## src/rtl/poly_adsr_envelope.sv

```systemverilog
// poly_adsr_envelope
//   Time-multiplexed ADSR envelope engine for NUM_VOICES voices, followed by a
//   two-stage mixer that scales a voice-tagged audio stream by the envelope
//   level of the voice it belongs to.
//
//   A prescaler starts a sweep every TICK_DIV cycles. During the first
//   NUM_VOICES cycles of each period, one voice per cycle is visited, and its
//   state and level are updated.
//
// Ports
//   clk, rst_n                   clock, asynchronous active-low reset
//   note_on[NUM_VOICES]          per-voice gate levels
//   attack/decay/release_rate    per-update increment/decrement (upper bits of level)
//   sustain_percent              sustain level 0-100 (clamped above 100)
//   audio_in, audio_voice_in,
//   data_in_valid                tagged input sample
//   audio_out, audio_voice_out,
//   data_out_valid               scaled sample, 2 cycles after input
//   voice_active[NUM_VOICES]     voice is not IDLE
//
// state    | meaning
// ---------+-----------------------------------------------
// IDLE     | silent, level held at 0
// ATTACK   | level rising by attack increment toward ENV_MAX
// DECAY    | level falling by decay decrement toward sustain
// SUSTAIN  | level tracks live sustain setting while gate high
// RELEASE  | level falling by release decrement toward 0
module poly_adsr_envelope #(
   parameter int NUM_VOICES     = 8,
   parameter int DATA_WIDTH     = 32,
   parameter int ENVELOPE_WIDTH = 32,
   parameter int RATE_WIDTH     = 16,
   parameter int TICK_DIV       = 64,
   localparam int VW            = $clog2(NUM_VOICES)
) (
   input  logic                   clk,
   input  logic                   rst_n,
   input  logic [NUM_VOICES-1:0]  note_on,
   input  logic [RATE_WIDTH-1:0]  attack_rate,
   input  logic [RATE_WIDTH-1:0]  decay_rate,
   input  logic [6:0]             sustain_percent,
   input  logic [RATE_WIDTH-1:0]  release_rate,
   input  logic [DATA_WIDTH-1:0]  audio_in,
   input  logic [VW-1:0]          audio_voice_in,
   input  logic                   data_in_valid,
   output logic [DATA_WIDTH-1:0]  audio_out,
   output logic [VW-1:0]          audio_voice_out,
   output logic                   data_out_valid,
   output logic [NUM_VOICES-1:0]  voice_active
);

   localparam int EW = ENVELOPE_WIDTH;
   localparam int DW = DATA_WIDTH;
   // One extra bit so that NUM_VOICES == TICK_DIV still compares correctly.
   localparam int PW = $clog2(TICK_DIV) + 1;
   localparam logic [EW-1:0] ENV_MAX  = '1;
   localparam logic [EW-1:0] SUS_STEP = ENV_MAX / EW'(100);

   typedef enum logic [2:0] {
      S_IDLE    = 3'd0,
      S_ATTACK  = 3'd1,
      S_DECAY   = 3'd2,
      S_SUSTAIN = 3'd3,
      S_RELEASE = 3'd4
   } env_state_t;

   env_state_t              st [NUM_VOICES];
   logic [EW-1:0]           lvl [NUM_VOICES];

   logic [PW-1:0]           presc;
   logic                    visit;
   logic [VW-1:0]           ptr;
   logic [NUM_VOICES-1:0]   note_q;
   logic [NUM_VOICES-1:0]   pending;
   logic [NUM_VOICES-1:0]   rise;
   logic [NUM_VOICES-1:0]   clr;

   env_state_t              cur_st, nxt_st;
   logic [EW-1:0]           cur_lvl, nxt_lvl, inc, sus;
   logic [RATE_WIDTH-1:0]   rate;
   logic [EW:0]             sum, diff;
   logic                    gate, pend;

   // The sweep pointer is the low bits of the prescaler during the sweep window.
   assign visit = presc < PW'(NUM_VOICES);
   assign ptr   = presc[VW-1:0];
   assign rise  = note_on & ~note_q;

   always_ff @(posedge clk or negedge rst_n) begin
      if (!rst_n) begin
         presc <= '0;
      end else if (presc == PW'(TICK_DIV - 1)) begin
         presc <= '0;
      end else begin
         presc <= presc + 1'b1;
      end
   end

   always_comb begin
      clr = '0;
      if (visit) clr[ptr] = 1'b1;
   end

   // A rise arriving in the same cycle as the visit survives to the next sweep.
   always_ff @(posedge clk or negedge rst_n) begin
      if (!rst_n) begin
         note_q  <= '0;
         pending <= '0;
      end else begin
         note_q  <= note_on;
         pending <= (pending & ~clr) | rise;
      end
   end

   always_comb begin
      if (sustain_percent >= 7'd100) sus = ENV_MAX;
      else                           sus = SUS_STEP * EW'(sustain_percent);
   end

   always_comb begin
      cur_st  = st[ptr];
      cur_lvl = lvl[ptr];
      gate    = note_q[ptr];
      pend    = pending[ptr];
      rate    = '0;
      case (cur_st)
         S_ATTACK:  rate = attack_rate;
         S_DECAY:   rate = decay_rate;
         S_RELEASE: rate = release_rate;
         default:   rate = '0;
      endcase
      inc     = EW'(rate) << (EW - RATE_WIDTH);
      sum     = {1'b0, cur_lvl} + {1'b0, inc};
      diff    = {1'b0, cur_lvl} - {1'b0, inc};
      nxt_st  = cur_st;
      nxt_lvl = cur_lvl;
      if (pend) begin
         nxt_st = S_ATTACK;
      end else if (!gate && (cur_st == S_ATTACK || cur_st == S_DECAY ||
                             cur_st == S_SUSTAIN)) begin
         nxt_st = S_RELEASE;
      end else begin
         case (cur_st)
            S_IDLE: nxt_lvl = '0;
            S_ATTACK: begin
               if (sum[EW] || (&sum[EW-1:0]) || rate == '0) begin
                  nxt_lvl = ENV_MAX;
                  nxt_st  = S_DECAY;
               end else begin
                  nxt_lvl = sum[EW-1:0];
               end
            end
            S_DECAY: begin
               if (diff[EW] || diff[EW-1:0] <= sus || rate == '0) begin
                  nxt_lvl = sus;
                  nxt_st  = S_SUSTAIN;
               end else begin
                  nxt_lvl = diff[EW-1:0];
               end
            end
            S_SUSTAIN: nxt_lvl = sus;
            S_RELEASE: begin
               if (diff[EW] || diff[EW-1:0] == '0 || rate == '0) begin
                  nxt_lvl = '0;
                  nxt_st  = S_IDLE;
               end else begin
                  nxt_lvl = diff[EW-1:0];
               end
            end
            default: begin
               nxt_lvl = '0;
               nxt_st  = S_IDLE;
            end
         endcase
      end
   end

   always_ff @(posedge clk or negedge rst_n) begin
      if (!rst_n) begin
         for (int v = 0; v < NUM_VOICES; v++) begin
            st[v]  <= S_IDLE;
            lvl[v] <= '0;
         end
         voice_active <= '0;
      end else if (visit) begin
         st[ptr]           <= nxt_st;
         lvl[ptr]          <= nxt_lvl;
         voice_active[ptr] <= (nxt_st != S_IDLE);
      end
   end

   // Mixer. Stage 1 reads the level register before any same-cycle sweep write.
   logic                  s1_valid;
   logic [DW-1:0]         s1_data;
   logic [VW-1:0]         s1_tag;
   logic [EW-1:0]         s1_lvl;
   logic [EW-1:0]         tag_lvl;
   logic signed [DW+EW-1:0] prod;
   logic [DW-1:0]         scaled;
   logic [EW-1:0]         prod_frac_unused;

   always_comb begin
      tag_lvl = '0;
      if ({1'b0, audio_voice_in} < (VW+1)'(NUM_VOICES)) tag_lvl = lvl[audio_voice_in];
   end

   // Level is zero-extended so ENV_MAX stays positive; the product always fits DW+EW bits.
   assign prod = $signed(s1_data) * $signed({1'b0, s1_lvl});
   assign {scaled, prod_frac_unused} = prod;

   always_ff @(posedge clk or negedge rst_n) begin
      if (!rst_n) begin
         s1_valid        <= 1'b0;
         s1_data         <= '0;
         s1_tag          <= '0;
         s1_lvl          <= '0;
         data_out_valid  <= 1'b0;
         audio_out       <= '0;
         audio_voice_out <= '0;
      end else begin
         s1_valid       <= data_in_valid;
         data_out_valid <= s1_valid;
         if (data_in_valid) begin
            s1_data <= audio_in;
            s1_tag  <= audio_voice_in;
            s1_lvl  <= tag_lvl;
         end
         if (s1_valid) begin
            audio_out       <= scaled;
            audio_voice_out <= s1_tag;
         end
      end
   end

endmodule
```

## config.mk

```make
export PLATFORM = asap7
export DESIGN_NAME = poly_adsr_envelope
export DESIGN_NICKNAME = d
export VERILOG_FILES = /design/src/rtl/poly_adsr_envelope.sv
export SDC_FILE = /design/constraint.sdc
export NUM_CORES = 2
export LEC_CHECK = 0
export ABC_CLOCK_PERIOD_IN_PS = 1613
export BUFFER_PORTS_ARGS = -buffer_cell BUFx4_ASAP7_75t_R
export CORE_MARGIN = 1.2
export CORE_UTILIZATION = 50
export CORNER = TC
export DETAILED_ROUTE_END_ITERATION = 12
export HOLD_SLACK_MARGIN = 10.0
export PLACE_DENSITY = 0.71
export SLEW_MARGIN = 20
export SYNTH_ARGS = -nofsm -noshare
export SYNTH_HDL_FRONTEND = slang
export SYNTH_SLANG_ARGS = --single-unit
export TNS_END_PERCENT = 5
```

## constraint.sdc

```tcl
# times in ps, capacitances in fF
create_clock -name clk -period 1613 [get_ports clk]
set_input_delay 0 -clock clk [delete_from_list [all_inputs] [get_ports clk]]
set_output_delay 0 -clock clk [all_outputs]
set_load 5 [all_outputs]
```

==> results.py <==
metrics = {
    "floorplan": {
        "row_count": 160,
        "core_region_area_um2": 1870,
        "num_io_pins": 145,
        "die-area_um2": 2100,
        "die_width_um": 45.8,
        "initial_core_util": 0.503,
        "fp.dieH_um": 45.8,
    },
    "cts": {
        "cts.path.max_buffers": 3,
        "numCtsBuffers": 27,
        "cts_root_buf": "BUFx16f",
        "clk_pin_slew_worst_paths_ps": 16,
        "tritoncts": "built",
        "clock_sinks": 415,
        "clkLatencyLatePin_ps": 97,
        "h-tree-depth": 1,
    },
    "sta": {
        "whs_ps": 14.3,
        "tightest_slew_ps": 258,
        "fin_skew_ps": 13.8,
        "hold_violations": 0,
        "setup_violations": 0,
        "tns_ps": 0,
        "period_minus_slack_ps": 1546,
        "finalCritPeriodShare": 0.959,
        "grt_setup_unrepaired": "no",
        "max_slew_margin": 0.193,
        "slew_viol_final": 0,
        "fin_ws_ps": 66.7,
        "max_freq_ghz": 0.647,
    },
    "detailed_routing": {
        "ant_nets": 0,
        "dr_wl_m3_um": 12000,
        "drt-initial-drc-count": 1891,
        "avgRoutedWirePerCell_um": 2.67,
        "via_count": 70151,
        "wl_m4_um": 4180,
        "vias_per_cell": 7.77,
        "m2Wirelength_um": 7260,
        "wirelength_um": 24100,
        "dr.pass1.iters": 5,
        "route.detailed.drc": 0,
    },
    "final_layout": {
        "area_growth_pct": 5.20,
        "fin_cells": 9033,
        "antennaDiodeCount": 0,
        "layout.nets": 9621,
        "drive_above_1_share": 0.271,
        "fill_cells": 9413,
    },
    "run_status": {
        "status": "finished, final reports clean",
    },
    "critical_path": {
        "cp.required_ps": 1684,
        "worstSetupStartpointType": "flop",
        "max_stage_delay_ps": 86,
        "crit_arrival_ps": 1617,
        "critPathMostFrequentCell": "MAJx2",
        "crit_path_max_fanout": 27,
        "crit_path_end_kind": "flop",
        "worst_path_max_delay_cell": "DFFASRHQNx1",
        "critPathKind": "flop to flop",
    },
    "placed_design": {
        "place_congestion": 0.622,
        "hpwl_um": 17600,
        "dp.cells": 8744,
        "portBuffers": 144,
        "dp_slack_ps": 103,
    },
    "global_routing": {
        "overflow": 0,
        "grt.total_usage": 0.137,
        "grt_pass1_vias": 64903,
        "grt_start_max_net_pins": 114,
        "grt_first_pass_wirelength_um": 36800,
    },
    "synth": {
        "yosys.area.top_type_share": 0.197,
        "yosys-top-cells-count": "INVx1, NOR2x1, FAx1",
        "syn-cell-area_um2": 942,
        "syn_inst": 8213,
        "synth_top_area_cell": "FAx1",
        "synth.avg_cell_area_um2": 0.115,
        "ys.flop_type": "DFFASRHQNx1",
        "yosysSeqAreaShare": 0.167,
        "yosys_warnings": 1,
        "yosysUniqueCellTypes": 47,
        "synth_area_leaders": "FAx1, DFFASRHQNx1, NOR2x1, INVx1, XNOR2x2",
        "async_reset_ff_frac": 1.00,
        "yosysMostFrequentCell": "INVx1",
        "ys_ff_latch": 415,
    },
    "power_and_ir_drop": {
        "ir_drop_v": 0.0170,
        "leakagePower_nw": 747,
        "powerDensity_nw_per_um2": 6140,
    },
    "worst_hold_path": {
        "hold_path.class": "input pin to async pin",
    },
    "job": {
        "maxCapViolCount": 0,
    },
}
per-layer routing:
layer | share of wire | track usage | up-vias
M6 | 0.00029 | 0 | 0
M2 | 0.30 | 0.317 | 39870
M4 | 0.17 | 0.0446 | 439
M1 | - | - | 23648
M7 | 0 | 0 | -
M5 | 0.028 | 0.0224 | 10
M3 | 0.50 | 0.286 | 6184
final timing paths:
| kind | slack [ps] | startpoint | endpoint | cells after the start |
|---|---|---|---|---|
| worst max-delay path | 67 | presc[1] | lvl[5] | 37 |
| worst min-delay path | 14 | rst_n | lvl[74] | 6 |
| worst max register to register | 67 | presc[1] | lvl[5] | 37 |
| worst min register to register | 61 | lvl[240] | lvl[240] | 1 |
| max in group asynchronous | 1392 | rst_n | lvl[80] | 7 |
| min in group clk | 21 | audio_in[13] | s1_data[13] | 7 |
worst max-delay path, delay by kind of cell (launching register included):
kind,cells,cell delay [ps]
buffers and inverters,6,232
and+or+nand+nor,12,464
adders and majority gates,14,484
AOI/OAI and AO/OA,5,231
DFF,1,86
cell usage in the layout (no fill, tap or decap), types with 43 or more instances in the layout:
master,instances
AND2x2,335
AND3x1,88
AND4x1,43
AO21x1,428
AO221x1,64
AO22x1,58
AO32x1,46
BUFx2,238
BUFx3,107
BUFx4,143
DFFASRHQNx1,415
FAx1,907
INVx1,1935
MAJx2,102
NAND2x1,391
NOR2x1,1093
OA211x2,195
OA21x2,293
OA31x2,119
OAI21x1,55
OR2x2,233
OR3x1,146
OR4x1,52
TIEHIx1,415
XNOR2x2,276
XOR2x2,142
registers in the layout, summed over array words and instances (netlist names), 8 cells and up:
signal	cells
lvl	256
audio_out	32
s1_data	32
s1_lvl	32
st	24
note_q	8
pending	8
voice_active	8
cells by family (layout without fill, tap and decap cells):
logic type / Yosys count / after routing / synth area share
adders and majority gates: 1009 / 1009 / 0.211
other: 1 / 415 / 0.0000464
buffers and inverters: 2489 / 2494 / 0.134
AOI/OAI and AO/OA: 1462 / 1462 / 0.189
xor gates and xnor gates: 419 / 419 / 0.0713
and+or+nand+nor: 2418 / 2418 / 0.228
DFF: 415 / 415 / 0.167
area by class of cell:
cell class,instances,area [um^2],share of cell area
well taps,401,11.7,0.0118
inverters,1939,84.9,0.0856
flip-flops and latches,415,157,0.159
tie cells,415,18.2,0.0183
multi-input cells,5308,659,0.665
clock buffers,39,13.5,0.0137
repair buffers,507,44.9,0.0453
clock inverters,9,1.92,0.00194
per-stage QoR:
stage          total power, mW   util  cell area (um^2)
3_5_place_dp              5.75  0.511               957
5_1_grt                   6.34  0.529               991
4_1_cts                   6.08  0.528               990
2_1_floorplan             5.24      -               960
6_report                  6.09  0.529               991
3_3_place_gp              5.70  0.511               957
what timing repair did:
| item | CTS | global route |
|---|---|---|
| setup buffers | 0 | 0 |
| endpoints found under the hold margin | 208 | 0 |
| hold buffers | 237 | 0 |
power by group:
part / leakage, nW / internal [mW] / switching, mW
logic: 658 / 2.58 / 2.90
clock network: 23.3 / 0.191 / 0.127
registers: 65.7 / 0.268 / 0.0299
total: 747 / 3.04 / 3.05
(Power assumes the default switching activity.)
